**config.mk**
```make
export PLATFORM = asap7
export DESIGN_NAME = ifetch_axi
export DESIGN_NICKNAME = d
export VERILOG_FILES = /design/src/rtl/ifetch_pkg.sv /design/src/rtl/ifetch_axi.sv
export SDC_FILE = /design/constraint.sdc
export NUM_CORES = 1
export LEC_CHECK = 0
export BUFFER_PORTS_ARGS = -buffer_cell BUFx4_ASAP7_75t_R
export CAP_MARGIN = 20
export CORE_MARGIN = 1.5
export CORE_UTILIZATION = 50
export CORNER = TC
export CTS_CLUSTER_DIAMETER = 10
export DETAILED_ROUTE_END_ITERATION = 6
export GPL_TIMING_DRIVEN = 0
export PLACE_DENSITY = 0.83
export SLEW_MARGIN = 10
export SYNTH_ARGS = -nofsm -noshare
export SYNTH_HDL_FRONTEND = slang
export SYNTH_SLANG_ARGS = --single-unit
```
**constraint.sdc**
```tcl
# times in ps, capacitances in fF
create_clock -name AXI_ACLK -period 1350 [get_ports AXI_ACLK]
set_input_delay 67.5 -clock AXI_ACLK [delete_from_list [all_inputs] [get_ports AXI_ACLK]]
set_output_delay 67.5 -clock AXI_ACLK [all_outputs]
set_load 1 [all_outputs]
```
**src/rtl/ifetch_pkg.sv**
```systemverilog
// Shared constants for the AXI4-Lite instruction fetch unit.
package ifetch_pkg;

    localparam logic [2:0] S_IDLE  = 3'd0;
    localparam logic [2:0] S_REQ   = 3'd1;
    localparam logic [2:0] S_RESP  = 3'd2;
    localparam logic [2:0] S_OUT   = 3'd3;
    localparam logic [2:0] S_FAULT = 3'd4;

    localparam logic [31:0] NOP_INSTR = 32'h0000_0013;
    localparam logic [1:0]  RESP_OKAY = 2'b00;

endpackage

```
**src/rtl/ifetch_axi.sv**
```systemverilog
// AXI4-Lite read master that owns the PC, fetches one instruction at a time
// and presents it to decode; handles execute redirects and sticky faults.
module ifetch_axi
    import ifetch_pkg::*;
#(
    parameter logic [31:0] RESET_PC   = 32'h0000_0000,
    parameter int unsigned AXI_AWIDTH = 32,
    parameter int unsigned AXI_DWIDTH = 32,
    parameter int unsigned WORD_ADDR  = 0
) (
    input  logic                  AXI_ACLK,
    input  logic                  AXI_ARESET,
    output logic [AXI_AWIDTH-1:0] AXI_ARADDR,
    output logic                  AXI_ARVALID,
    input  logic                  AXI_ARREADY,
    input  logic [AXI_DWIDTH-1:0] AXI_RDATA,
    input  logic [1:0]            AXI_RRESP,
    input  logic                  AXI_RVALID,
    output logic                  AXI_RREADY,
    input  logic                  REDIR_VALID,
    input  logic [31:0]           REDIR_PC,
    output logic                  INSTR_VALID,
    input  logic                  INSTR_READY,
    output logic [31:0]           INSTR_DATA,
    output logic [31:0]           INSTR_PC,
    output logic                  FETCH_FAULT
);

    logic [2:0]  r_state;
    logic [31:0] r_pc;
    logic [31:0] r_redir_pc;
    logic        r_flush;
    logic        r_arvalid;
    logic        r_rready;
    logic        r_ivalid;
    logic [31:0] r_idata;
    logic [31:0] r_ipc;
    logic        r_fault;

    logic [31:0] w_start_pc;
    logic        w_start_ok;
    logic [2:0]  w_start_state;
    logic        w_rsp_done;
    logic        w_discard;

    // ARADDR is a pure slice of the PC register, so it stays registered.
    assign AXI_ARADDR  = (WORD_ADDR != 0) ? AXI_AWIDTH'(r_pc >> 2) : AXI_AWIDTH'(r_pc);
    assign AXI_ARVALID = r_arvalid;
    assign AXI_RREADY  = r_rready;
    assign INSTR_VALID = r_ivalid;
    assign INSTR_DATA  = r_idata;
    assign INSTR_PC    = r_ipc;
    assign FETCH_FAULT = r_fault;

    // PC used for the next request: a live redirect wins, otherwise a pending
    // one while a transaction is draining, otherwise the current PC.
    always_comb begin
        w_start_pc = r_pc;
        if (REDIR_VALID) begin
            w_start_pc = REDIR_PC;
        end else if (r_state == S_REQ || r_state == S_RESP) begin
            w_start_pc = r_redir_pc;
        end
        w_start_ok    = (w_start_pc[1:0] == 2'b00);
        w_start_state = w_start_ok ? S_REQ : S_FAULT;
        w_rsp_done    = ((r_state == S_REQ) && AXI_ARREADY && AXI_RVALID) ||
                        ((r_state == S_RESP) && AXI_RVALID);
        w_discard     = r_flush || REDIR_VALID;
    end

    always_ff @(posedge AXI_ACLK or posedge AXI_ARESET) begin
        if (AXI_ARESET) begin
            r_state    <= S_IDLE;
            r_pc       <= RESET_PC;
            r_redir_pc <= '0;
            r_flush    <= 1'b0;
            r_arvalid  <= 1'b0;
            r_rready   <= 1'b0;
            r_ivalid   <= 1'b0;
            r_idata    <= NOP_INSTR;
            r_ipc      <= RESET_PC;
            r_fault    <= 1'b0;
        end else begin
            case (r_state)
                S_IDLE: begin
                    r_pc      <= w_start_pc;
                    r_state   <= w_start_state;
                    r_arvalid <= w_start_ok;
                    r_rready  <= w_start_ok;
                    r_fault   <= ~w_start_ok;
                end

                S_REQ, S_RESP: begin
                    if (REDIR_VALID) begin
                        r_flush    <= 1'b1;
                        r_redir_pc <= REDIR_PC;
                    end
                    if (r_state == S_REQ && AXI_ARREADY) begin
                        r_arvalid <= 1'b0;
                        if (!AXI_RVALID) begin
                            r_state <= S_RESP;
                        end
                    end
                    // Later assignments here override the flush/arvalid updates above.
                    if (w_rsp_done) begin
                        r_rready <= 1'b0;
                        r_flush  <= 1'b0;
                        if (w_discard) begin
                            r_pc      <= w_start_pc;
                            r_state   <= w_start_state;
                            r_arvalid <= w_start_ok;
                            r_rready  <= w_start_ok;
                            r_fault   <= ~w_start_ok;
                        end else if (AXI_RRESP != RESP_OKAY) begin
                            r_state <= S_FAULT;
                            r_fault <= 1'b1;
                        end else begin
                            r_idata <= AXI_RDATA[31:0];
                            r_ipc   <= r_pc;
                            r_pc    <= r_pc + 32'd4;
                            r_state <= S_OUT;
                        end
                    end
                end

                S_OUT: begin
                    if (REDIR_VALID || (r_ivalid && INSTR_READY)) begin
                        r_ivalid  <= 1'b0;
                        r_pc      <= w_start_pc;
                        r_state   <= w_start_state;
                        r_arvalid <= w_start_ok;
                        r_rready  <= w_start_ok;
                        r_fault   <= ~w_start_ok;
                    end else begin
                        r_ivalid <= 1'b1;
                    end
                end

                S_FAULT: begin
                    r_arvalid <= 1'b0;
                    r_rready  <= 1'b0;
                    r_ivalid  <= 1'b0;
                end

                default: begin
                    r_state <= S_IDLE;
                end
            endcase
        end
    end

endmodule

```
; ---- Yosys cells after proc, flatten, opt, wreduce, memory -nomap -nowiden
; Cells that the tools add are included.
[totals]
ff_bits = 136
input_bits = 72
output_inout_bits = 100
wordCells = 81
[classes]
n_addsub = 1
eq_ne = 10
muxes = 32
bitwise_logic = 4
n_reduce_logical = 24
[op_table]
columns = op, count
row1 = $mux 32, 6
row2 = $pmux 32 s3, 1
row3 = $add 32x3->32 const B, 1
row4 = $mux 3, 7
row5 = $reduce_and 4->1, 4
row6 = $mux 1, 13
row7 = $ne 3x3->1 const B, 4
row8 = $pmux 3 s4, 1
row9 = $pmux 1 s4, 2
row10 = $eq 3x2->1 const B, 2
row11 = $reduce_and 2->1, 3
row12 = $reduce_bool 2->1, 3
row13 = $logic_and 1x1->1, 4
row14 = $logic_or 1x1->1, 4
row15 = $ne 2x2->1 const B, 2
row16 = $not 1->1, 4
row17 = $reduce_bool 4->1, 1
row18 = $eq 3x1->1 const B, 1
row19 = $eq 3x3->1 const B, 1
row20 = $logic_not 3->1, 1
row21 = $pmux 1 s3, 1
row22 = $reduce_and 3->1, 1
row23 = $reduce_bool 3->1, 1
row24 = $logic_not 2->1, 1
row25 = other kinds (2), 2

; ---- Longest topological paths before layout
; Gate-level depths: netlist (run 1).
[depth]
word_depth = 9
ltp_mapped = 9
mapped_depth_nobuf = 6

; ---- Worst setup path before layout (run 1)
; OpenSTA, ideal clock, no wires.
[synth_timing]
path_type = reg-to-reg
from = register r_pc[3], in the netlist AXI_ARADDR[3]
to = register r_pc[27], in the netlist AXI_ARADDR[27]
setup_time_ps = 8.7
arrival_ps = 362.6
required_ps = 1341.3
slack_ps = 978.7
stages_incl_launch_ff = 9
path_buffers = 2
period_less_slack_ps = 371.3
cell_sequence = DFFASRHQNx1 > OR3x2 > OR4x1 > BUFx6f > OR4x1 > BUFx6f > OR5x1 > OR3x1 > AO32x1
[synth_via]
elab_chain_len = 5
[synth_lines]
columns = element, line_no
row1 = start: declaration, ifetch_axi.sv:30  ; logic [31:0] r_pc;
row2 = start signal: assignment, ifetch_axi.sv:86  ; r_pc <= w_start_pc;
row3 = start signal: assignment, ifetch_axi.sv:109  ; r_pc <= w_start_pc;
row4 = start signal: assignment, ifetch_axi.sv:120  ; r_pc <= r_pc + 32'd4;
row5 = $add 32x3->32, ifetch_axi.sv:120
row6 = $mux 32, ifetch_axi.sv:114  ; end else if (AXI_RRESP != RESP_OKAY) begin
row7 = $mux 32, ifetch_axi.sv:108  ; if (w_discard) begin
row8 = $mux 32, ifetch_axi.sv:105  ; if (w_rsp_done) begin
row9 = $pmux 32 s3, ifetch_axi.sv:84  ; case (r_state)
; Every way passes these cells. The select of a mux whose other input is x is not followed.
; A chain may end at the register's enable or synchronous reset.

; ---- Worst setup path in the final report (run 1)
[layout_timing]
from = register r_state[1]
to = register r_fault, in the netlist FETCH_FAULT
[layout_via]
elab_chain_len = 9
word_cells_on_any_way = 23
classes_between = eq/ne: 6 / mux: 6 / bitwise: 1 / reduce/logical: 10
[layout_lines]
columns = element, line_no
row1 = start: declaration, ifetch_axi.sv:29  ; logic [2:0] r_state;
row2 = start signal: assignment, ifetch_axi.sv:87  ; r_state <= w_start_state;
row3 = start signal: assignment, ifetch_axi.sv:110  ; r_state <= w_start_state;
row4 = start signal: assignment, ifetch_axi.sv:130  ; r_state <= w_start_state;
row5 = $eq 3x1->1 / $eq 3x2->1 (equally long branches), -
row6 = $logic_or 1x1->1, ifetch_axi.sv:61  ; end else if (r_state == S_REQ || r_state == S_RESP) begin
row7 = $mux 32, ifetch_axi.sv:61
row8 = $mux 32, ifetch_axi.sv:59  ; if (REDIR_VALID) begin
row9 = $logic_not 2->1, ifetch_axi.sv:64  ; w_start_ok = (w_start_pc[1:0] == 2'b00);
row10 = $not 1->1, "ifetch_axi.sv:90, ifetch_axi.sv:113, ifetch_axi.sv:133"
row11 = $mux 1, ifetch_axi.sv:108
row12 = $mux 1, ifetch_axi.sv:105
row13 = $pmux 1 s3, ifetch_axi.sv:84
row14 = end signal: assignment, ifetch_axi.sv:90  ; r_fault <= ~w_start_ok;
row15 = end signal: assignment, ifetch_axi.sv:113  ; r_fault <= ~w_start_ok;
row16 = end signal: assignment, ifetch_axi.sv:133  ; r_fault <= ~w_start_ok;
row17 = end: declaration, ifetch_axi.sv:38  ; logic r_fault;
; Parallel ways exist; a longest one is shown, timed or not. The select of a mux whose other input is x is not followed.

==> impl_metrics.csv, run 1 <==
group,metric,value,unit
drt,remaining_drc_errors,0,
place,dp_hpwl,2170,um
yosys,syn_area,109,um^2
global_route,grt_usage,10.7,%
timing,setup_viol,0,
place,place_area,137,um^2
layout,nets,1199,
layout,drive_above_1_share,36.5,%
setup_path,reg2reg_depth,8,
cts,clk_path_buf_depth,2,
timing,relSlewSlack,66.1,%
setup_path,crit_type,"register to register",
die,dieArea,317,um^2
drt,wl_m2,1030,um
timing,fin_crit,408,ps
die,die_x,17.8,um
setup_path,cp.required,1415,ps
cts,cts.clk_slew.worst_paths,16,ps
layout,fill_cells,1146,
drt,wirelength,2860,um
pwr,power.density,3330,mW/mm^2
setup_path,worst_path_most_repeated_cell,"BUFx2",
run_status,status,"completed",
drt,highest_layer,"M5",
yosys,synth_seq_cells,136,
min_path,min_path_type,"input port to register",
place,dpl_worst_slack,955,ps
timing,worst_clock_skew,5.87,ps
setup_path,crit_chain,"BUFx2, XOR2x2, AND4x1, AOI221x1, AND3x1, BUFx2, NAND2x1, OA21x2",
timing,fmax,2450,MHz
global_route,grt_max_degree,52,
timing,worstMarginPinSlew,108,ps
cts,clock_latency,85,ps
timing,tns,0,ps
setup_path,slowest_stage,"DFFASRHQNx1",
cts,postCtsHoldBufs,0,
drt,drt_iter0_markers,244,
yosys,synth_cells,799,
cts,ctsResizeCount,0,
cts,cts_root_buffer,"BUFx4",
pwr,ir_drop,0.00127,V
layout,diodes,0,
yosys,yosysSeqAreaShare,47.1,%
yosys,synth_top_area_cell,"DFFASRHQNx1",
global_route,grt_pass1_wl,4380,um
layout,syn_to_final_growth,30.3,%
cts,htreeDepth,4,
drt,drtPass1Iterations,4,
yosys,synth.avg_cell_area,0.137,um^2
timing,rsz0062_at_grt,"false",
yosys,yosysTopAreaCellShare,47.1,%
setup_path,worstPathMaxFanout,10,
drt,ant_nets,0,
global_route,grt-ovfl-total,0,
drt,route.vias.total,9040,
layout,design_area,143,um^2
die,core-area,215,um^2
setup_path,endpoint_kind,"register",
drt,viasPerCell,7.24,
cts,numCtsBuffers,17,
setup_path,max_stage_delay,55,ps
yosys,ys_warn_count,1,
drt,wl_per_cell,2.29,um
global_route,grt_pass1_vias,7890,
die,initial_core_util,50.9,%
drt,dr_wl_m3,1340,um
flow_run,drv_cap,0,
timing,period_share,30.3,%
timing,finalHoldViolCount,0,
timing,timing.final.ws_setup,942,ps
setup_path,critPathArrivalTime,473,ps
min_path,holdPathStages,2,
pwr,leakagePower,0.123,uW
die,die_h,17.8,um
cts,clock_sinks,136,
cts,cts_tree,"done",
yosys,synth_cell_types,35,
setup_path,start_kind,"register",
drt,m4WireLength,406,um
die,pin_count,172,
cts,cts_setup_buffers,0,
timing,drv_slew,0,
place,gp_congestion,0.569,
die,fp-row-count,54,
place,port_buffers,171,
yosys,synthTopCellsByArea,"DFFASRHQNx1 47%, OA21x2 10%, AO21x1 8.9%",
## final timing paths
path / from / to / slack, ps
worst max-delay path: r_state[1]$_DFFE_PP0P_ / FETCH_FAULT$_DFFE_PP0P_ / 942
max in group asynchronous: AXI_ARESET / AXI_ARADDR[15]$_DFFE_PP0P_ / 1215
worst min register to register: AXI_RREADY$_DFFE_PP0P_ / AXI_RREADY$_DFFE_PP0P_ / 57
worst max register to register: r_state[1]$_DFFE_PP0P_ / FETCH_FAULT$_DFFE_PP0P_ / 942
worst min-delay path: AXI_RDATA[0] / INSTR_DATA[0]$_DFFE_PP1P_ / 13
min in group asynchronous: AXI_ARESET / INSTR_DATA[26]$_DFFE_PP0P_ / 22
## per-stage QoR
stage	hold slack, ps	power [uW]	std cells	utilization (%)
after floorplan	55.0	289	934	-
after global placement	57.2	345	1213	63.3
after detailed placement	57.4	347	1215	63.7
after CTS	8.18	475	1247	66.3
after global routing	7.40	490	1248	66.3
final	12.6	475	1248	66.3
## sequential cells by signal, summed over array words and instances (netlist names)
signal / cells
FETCH_FAULT: 1
r_state: 3
AXI_RREADY: 1
INSTR_PC: 32
AXI_ARADDR: 32
AXI_ARVALID: 1
r_redir_pc: 32
r_flush: 1
INSTR_DATA: 32
INSTR_VALID: 1
## per-layer routing
metal  up-vias  track usage [%]
M7           -                0
M6           0                0
M5           0             2.64
M4          99             3.09
M3         780             20.4
M2        4901             26.5
M1        3260                -
## cell usage after synthesis
master / n
TIEHIx1: 1
OR3x2: 1
XOR2x2: 1
AOI211x1: 3
NAND3x1: 3
OA211x2: 12
NOR2x1: 20
OAI22x1: 1
AOI22x1: 5
INVx1: 129
OR5x1: 5
AND4x1: 6
BUFx6f: 2
AO21x1: 111
AOI21x1: 11
AO221x1: 2
AO22x1: 7
OR4x1: 20
NAND2x1: 46
OR4x2: 1
AND2x2: 15
DFFASRHQNx1: 136
OAI21x1: 12
OR3x1: 24
OR2x2: 5
BUFx2: 56
OA221x2: 1
XNOR2x2: 2
OA21x2: 112
AND5x1: 2
AO211x2: 1
NOR3x1: 3
AO32x1: 27
AOI221x1: 2
AND3x1: 14
## worst max-delay path: cells and delay by family, from the launching register on
family / cells / cell delay [ps]
compound gates: 2 / 75
xor+xnor: 1 / 51
buf+inv: 2 / 77
flops: 1 / 55
simple gates: 3 / 124
## report_power, final
group          internal [uW]  switching (uW)  leakage, uW
registers                139            28.8       0.0222
logic                   93.2            85.4       0.0925
clock network           78.8            49.5      0.00817
## cells by family (layout without fill, tap and decap cells)
logic type	after synthesis	after routing	share of synthesized area, %
xor+xnor	3	3	0.440
other cells	1	136	0.0400
buf+inv	187	393	9.15
flops	136	136	47.1
simple gates	165	165	14.2
compound gates	307	307	29.1
## cell usage in the layout (no fill, tap or decap), types with 3 or more instances in the layout
master       instances
AND2x2              15
AND3x1              14
INVx1              128
AOI211x1             3
NAND2x1             46
AOI22x1              5
BUFx2               57
DFFASRHQNx1        136
OR3x1               24
BUFx8                5
NAND3x1              3
INVx5                3
TIEHIx1            136
AO22x1               7
NOR2x1              20
OR4x1               20
OR5x1                5
OR2x2                5
AO32x1              27
OAI21x1             12
OA211x2             12
AOI21x1             11
NOR3x1               3
AND4x1               6
AO21x1             111
BUFx10              20
OA21x2             112
BUFx4              172
## cell type report
type | count | area [um^2] | share of cell area [%]
clock inverters | 6 | 0.583 | 0.409
inverters | 129 | 5.69 | 3.99
repair buffers | 174 | 18.4 | 12.9
plain buffers | 58 | 4.37 | 3.07
flip-flops and latches | 136 | 51.6 | 36.2
well taps | 108 | 3.15 | 2.21
multi-input cells | 475 | 47.8 | 33.5
tie cells | 136 | 5.95 | 4.17
clock buffers | 26 | 5.06 | 3.55
Note: power is estimated with default switching activity, not from simulation.
==> run 2, diff against run 1 <==
ABC_AREA = 1   (was default)
PLACE_DENSITY = 0.82   (was 0.83)
clock period = 410 ps   (was 1350 ps; I/O delays follow)
==> run 2 against run 1 <==
  * Total power rose to 4.9 times the previous value
  * Sequential share of layout area decreased by 5.3 points
  * Count of clock-buffer cells in the layout decreased by 9
  * Hold slack got worse by 8.3 ps
  * Largest power group unchanged
==> impl_metrics.csv, run 2 <==
group,metric,value,unit
run_status,status,"completed",
drt,viasPerCell,6.48,
setup_path,worstPathMaxFanout,10,
global_route,grt_pass1_wl,5010,um
yosys,synth_flop_cell,"DFFASRHQNx1",
timing,period_share,92.0,%
setup_path,rr_endpoint,"AXI_ARADDR[21]$_DFFE_PP0P_",
layout,nets,1503,
setup_path,critPathArrivalTime,439,ps
setup_path,endpoint_kind,"register",
global_route,grt_max_degree,52,
drt,remaining_drc_errors,0,
setup_path,crit_chain,"INVx4, NAND3x2, NOR2x1, OAI21x1, NAND2x1, NAND2x2, BUFx3, NAND2x1, OAI21x1",
pwr,power.density,14000,mW/mm^2
place,dp_hpwl,2290,um
cts,clock_sinks,136,
die,core-area,239,um^2
yosys,synth_cells,911,
timing,worstMarginPinSlew,121,ps
place,dp.cells,1333,
global_route,grt_pass1_vias,9384,
layout,syn_to_final_growth,39.0,%
layout,postLayoutCoreUtil,70.2,%
setup_path,cp.required,472,ps
cts,cts_root_buffer,"BUFx4",
pwr,p_comb_share,50.2,%
min_path,holdPathEnd,"AXI_ARADDR[17]$_DFFE_PP0P_",
setup_path,reg2reg_depth,9,
timing,tns,0,ps
flow_run,drv_cap,0,
timing,worst_clock_skew,5.74,ps
global_route,grt_usage,11.3,%
drt,ant_nets,0,
cts,cts_tree,"done",
timing,fmax,2650,MHz
die,initial_core_util,50.5,%
timing,relSlewSlack,62.2,%
yosys,async_flop_share,100,%
drt,route.vias.total,10100,
drt,wl_per_cell,2.07,um
setup_path,ff2ff_setup_slack,33,ps
timing,drv_slew,0,
timing,finalHoldViolCount,0,
setup_path,max_stage_delay,90,ps
die,die_x,18.5,um
yosys,syn_area,120,um^2
yosys,yosysSeqAreaShare,42.8,%
pwr,p_int,1430,uW
setup_path,crit_type,"register to register",
yosys,synthTopCellsByArea,"DFFASRHQNx1 43%, NOR2x1 12%, AO21x1 9.8%",
setup_path,start_kind,"register",
setup_path,reg2reg_from,"r_state[0]$_DFFE_PP0P_",
drt,drtPass1Iterations,4,
layout,diodes,0,
pwr,leakagePower,0.133,uW
cts,cts.clk_slew.worst_paths,16,ps
yosys,synth_seq_cells,136,
layout,layout.cells.most_common,"BUFx2",
pwr,ir_drop,0.00572,V
timing,fin_crit,377,ps
yosys,ys_warn_count,1,
drt,wirelength,3220,um
layout,final_cell_mix,"223 x BUFx2, 172 x BUFx4, 169 x NOR2x1",
die,fp-row-count,57,
drt,drt_iter0_markers,200,
layout,drive_above_1_share,34.2,%
cts,numCtsBuffers,17,
pwr,p_switching,908,uW
yosys,synth_top_area_cell,"DFFASRHQNx1",
layout,final-instance-count-excl-fill,1558,
global_route,grt-ovfl-total,0,
yosys,yosysTopAreaCellShare,42.8,%
yosys,synth_cell_types,32,
timing,timing.final.ws_setup,32.8,ps
min_path,holdPathStages,5,
pwr,p_seq_share,33.8,%
cts,clk_path_buf_depth,2,
min_path,hold_start,"REDIR_PC[17]",
place,gp_congestion,0.531,
place,dpl_worst_slack,40.5,ps
min_path,min_path_type,"input port to register",
pwr,swShare,38.9,%
yosys,synthTopCellsByCount,"169 x NOR2x1, 136 x DFFASRHQNx1, 135 x AO21x1, 129 x INVx1, 94 x NAND2x1",
setup_path,slowest_stage,"DFFASRHQNx1",
cts,htreeDepth,4,
timing,rsz0062_at_grt,"false",
die,dieArea,343,um^2
place,port_buffers,171,
yosys,synth.avg_cell_area,0.132,um^2
pwr,pwr-share-clk,16.0,%
timing,setup_viol,0,
cts,ctsResizeCount,0,
yosys,yosysMostFrequentCell,"NOR2x1",
die,die_h,18.5,um
die,pin_count,172,
cts,clock_latency,85,ps
setup_path,critPathTopFamily,"simple AND/OR/NAND/NOR gates",
setup_path,crit_buf_inv,2,
## run 2: cell count changes in the layout (fill, tap and decap cells not counted), sizes merged, moves of 20 or more
| cell | change |
|---|---|
| OAI21 | +33 |
| OR4 | -21 |
| NOR2 | +151 |
| NAND2 | +49 |
| OA21 | -101 |
| OR3 | -20 |
| BUF | +173 |
| AO32 | -27 |
| AOI21 | +27 |
| AO21 | +24 |
## run 2: worst max path at each step
stage | startpoint | endpoint | cells past startpoint
final | r_state[0]$_DFFE_PP0P_ | AXI_ARADDR[21]$_DFFE_PP0P_ | 9
after global placement | AXI_ARESET | INSTR_DATA[1]$_DFFE_PP1P_ | 2
after detailed placement | r_state[0]$_DFFE_PP0P_ | AXI_ARADDR[21]$_DFFE_PP0P_ | 9
after global routing | r_state[0]$_DFFE_PP0P_ | AXI_ARADDR[21]$_DFFE_PP0P_ | 9
after floorplan | r_state[0]$_DFFE_PP0P_ | AXI_ARADDR[21]$_DFFE_PP0P_ | 9
after CTS | r_state[0]$_DFFE_PP0P_ | AXI_ARADDR[21]$_DFFE_PP0P_ | 9
## run 2: final cells by class
cell class	count	area, um^2
fillers	1172	71.2
multi-input cells	592	58.2
flip-flops and latches	136	51.6
repair buffers	366	32.4
inverters	134	6.02
tie cells	136	5.95
plain buffers	48	4.61
clock buffers	17	3.37
well taps	114	3.32
clock inverters	15	1.88
## run 2: logic make-up (layout without fill, tap and decap cells)
family,Yosys count,after routing,synth area share [%]
buffers and inverters,182,580,8.79
other,1,136,0.0363
DFF,136,136,42.8
and+or+nand+nor,337,337,26.2
AOI/OAI and AO/OA,250,250,21.5
xor gates and xnor gates,5,5,0.666
## run 2: metal layers
layer | GRT usage (%) | vias up | wire, um
M6 | 0 | 0 | 0
M1 | - | 3789 | -
M4 | 2.74 | 97 | 414
M7 | 0 | - | 0
M5 | 2.32 | 2 | 87
M3 | 23.4 | 790 | 1590
M2 | 26.9 | 5422 | 1130
## run 2: what timing repair did
| action | in CTS | in global routing |
|---|---|---|
| hold endpoints to repair | 137 | 13 |
| hold buffers | 180 | 13 |
| setup buffers | 0 | 0 |
## run 2: metrics by stage
step | instance area [um^2] | hold slack, ps | total power (uW)
finish | 167 | 4.30 | 2340
global route | 167 | 0.543 | 2420
CTS | 166 | 0.114 | 2330
detailed placement | 148 | 53.0 | 1880
global placement | 147 | 52.7 | 1860
floorplan | 126 | 28.4 | 1530
## run 2: power groups by stage
stage / logic [uW] / registers, uW / clock network, uW
final: 1170 / 790 / 374
after floorplan: 751 / 783 / 0
after detailed placement: 1080 / 797 / 0
after global routing: 1230 / 800 / 391
after CTS: 1160 / 788 / 377
after global placement: 1070 / 796 / 0
## run 2: worst min-delay path, delay by kind of cell
kind | cells | cell delay, ps
buffers and inverters | 2 | 40
AOI/OAI and AO/OA | 3 | 42
==> run 3, diff against run 2 <==
--- a/config.mk
+++ b/config.mk
@@ -6,5 +6,4 @@
 export NUM_CORES = 1
 export LEC_CHECK = 0
-export ABC_AREA = 1
 export BUFFER_PORTS_ARGS = -buffer_cell BUFx4_ASAP7_75t_R
 export CAP_MARGIN = 20
@@ -15,5 +14,5 @@
 export DETAILED_ROUTE_END_ITERATION = 6
 export GPL_TIMING_DRIVEN = 0
-export PLACE_DENSITY = 0.82
+export PLACE_DENSITY = 0.83
 export SLEW_MARGIN = 10
 export SYNTH_ARGS = -nofsm -noshare
==> constraint.sdc (replaced) <==
# times in ps, capacitances in fF
create_clock -name AXI_ACLK -period 470 [get_ports AXI_ACLK]
set_input_delay 94 -clock AXI_ACLK [delete_from_list [all_inputs] [get_ports AXI_ACLK]]
set_output_delay 94 -clock AXI_ACLK [all_outputs]
set_load 1 [all_outputs]
==> run 3 against run 2 <==
  * Clock power decreased by 6.7%
  * Largest cell class is now flip-flops and latches
  * Cell count decreased by 20%
  * Wire length shrank 12%
  * Non-clock buffer count decreased by 183
==> impl_metrics.csv, run 3 (synthesis gave the netlist of run 1 again) <==
group,metric,value,unit
die,pin_count,172,
cts,numCtsBuffers,17,
die,initial_core_util,50.9,%
timing,tns,0,ps
cts,ctsResizeCount,0,
drt,wl_per_cell,2.29,um
min_path,min_path_type,"input port to async pin",
timing,relSlewSlack,64.7,%
cts,cts_tree,"done",
setup_path,reg2reg_depth,8,
layout,nets,1198,
layout,diodes,0,
setup_path,critPathArrivalTime,469,ps
die,dieArea,317,um^2
drt,drtPass1Iterations,4,
layout,syn_to_final_growth,29.8,%
setup_path,endpoint,"FETCH_FAULT$_DFFE_PP0P_",
cts,htreeDepth,4,
setup_path,start_kind,"register",
layout,drive_above_1_share,36.3,%
timing,setup_viol,0,
die,die_x,17.8,um
timing,worst_clock_skew,4.96,ps
drt,m4WireLength,438,um
setup_path,endpoint_kind,"register",
drt,remaining_drc_errors,0,
flow_run,drv_cap,0,
run_status,status,"completed",
drt,drt_iter0_markers,201,
layout,design_area,142,um^2
cts,postCtsHoldBufs,0,
global_route,grt_pass1_vias,7909,
drt,ant_nets,0,
timing,drv_slew,0,
cts,cts_root_buffer,"BUFx4",
global_route,grt_use_m4,3.26,%
layout,final_cell_mix,"172 x BUFx4, 136 x DFFASRHQNx1, 136 x TIEHIx1",
place,dp.cells,1215,
drt,wl_m2,999,um
drt,route.vias.total,9125,
setup_path,crit_path_start,"r_state[0]$_DFFE_PP0P_",
drt,viasPerCell,7.34,
cts,cts_setup_buffers,0,
timing,rsz0062_at_grt,"false",
layout,fill_cells,1148,
timing,period_share,86.3,%
global_route,grt-ovfl-total,0,
global_route,busiest_layer,"M2",
pwr,ir_drop,0.00371,V
setup_path,reg2reg_from,"r_state[0]$_DFFE_PP0P_",
pwr,power.density,9470,mW/mm^2
place,place_area,137,um^2
place,port_buffers,171,
die,die_h,17.8,um
setup_path,cp.required,534,ps
global_route,grt_usage,10.6,%
setup_path,ff2ff_setup_slack,64,ps
layout,layout.cells.most_common,"BUFx4",
cts,clock_sinks,136,
timing,fin_crit,406,ps
global_route,grt_pass1_wl,4350,um
cts,cts.clk_slew.worst_paths,15,ps
timing,finalHoldViolCount,0,
cts,clk_path_buf_depth,2,
setup_path,crit_type,"register to register",
setup_path,worstPathMaxFanout,10,
die,fp-row-count,54,
place,dp_hpwl,2190,um
global_route,gr-usage-m3,20.5,%
layout,final-instance-count-excl-fill,1244,
setup_path,rr_endpoint,"FETCH_FAULT$_DFFE_PP0P_",
layout,multi_input_area,47.8,um^2
global_route,grt_max_degree,51,
cts,clock_latency,84,ps
drt,wirelength,2840,um
layout,seqCellArea,51.6,um^2
global_route,m2_usage,25.9,%
die,core-area,215,um^2
timing,fmax,2460,MHz
place,gp_congestion,0.569,
pwr,leakagePower,0.122,uW
drt,dr_wl_m3,1330,um
timing,worstMarginPinSlew,113,ps
-- run 3: changes by cell type in the layout (fill, tap and decap cells not counted), sizes merged, moves of 14 or more --
cell / delta
OR3: +20
BUF: -175
OR4: +21
NAND2: -49
OA21: +101
AO21: -24
NOR2: -151
AOI21: -27
INV: -14
AO32: +27
OAI21: -33
-- run 3: how the worst min path moves through the flow --
stage                     slack [ps]                   start                         end  cells after the start
after floorplan                   55  AXI_RREADY$_DFFE_PP0P_      AXI_RREADY$_DFFE_PP0P_                      1
after global placement            57  AXI_RREADY$_DFFE_PP0P_      AXI_RREADY$_DFFE_PP0P_                      1
after detailed placement          58  AXI_RREADY$_DFFE_PP0P_      AXI_RREADY$_DFFE_PP0P_                      1
after CTS                         36              AXI_ARESET  INSTR_DATA[25]$_DFFE_PP0P_                      2
after global routing              34              AXI_ARESET  INSTR_DATA[25]$_DFFE_PP0P_                      2
final                             33              AXI_ARESET  INSTR_DATA[25]$_DFFE_PP0P_                      2
-- run 3: metal layers --
layer	vias up	share of wire [%]
M5	0	2.5
M4	84	15
M1	3255	-
M2	4965	35
M6	0	0
M7	-	0
M3	821	47
-- run 3: stage by stage --
step	utilization (%)	setup WS [ps]	total power [uW]	hold WS [ps]
final	66.1	64.3	1350	33.5
after global routing	66.1	54.2	1390	34.1
after CTS	66.1	70.7	1340	36.3
after detailed placement	63.7	63.2	998	58.4
after global placement	63.3	13.0	990	57.1
after floorplan	-	98.7	828	55.0
-- run 3: power breakdown --
| group | switching, uW | leakage [uW] | total [uW] | internal [uW] |
|---|---|---|---|---|
| clock | 134 | 0.00762 | 349 | 216 |
| sequential | 83.7 | 0.0222 | 485 | 401 |
| combinational | 244 | 0.0924 | 511 | 267 |
| total | 461 | 0.122 | 1350 | 884 |
-- run 3: worst max-delay path, cell delays in order (launching register included) --
cell and delay (ps):
DFFASRHQNx1 55, BUFx2 33, XOR2x2 52, AND4x1 46, AOI221x1 47, AND3x1 45, BUFx2 43, NAND2x1 32
OA21x2 27
-- run 3: layout make-up --
type / count / area share [%]
plain buffers: 58 / 3.08
clock buffers: 25 / 3.44
clock inverters: 4 / 0.246
inverters: 129 / 4.00
multi-input cells: 475 / 33.7
flip-flops and latches: 136 / 36.3
well taps: 108 / 2.22
tie cells: 136 / 4.19
repair buffers: 173 / 12.9
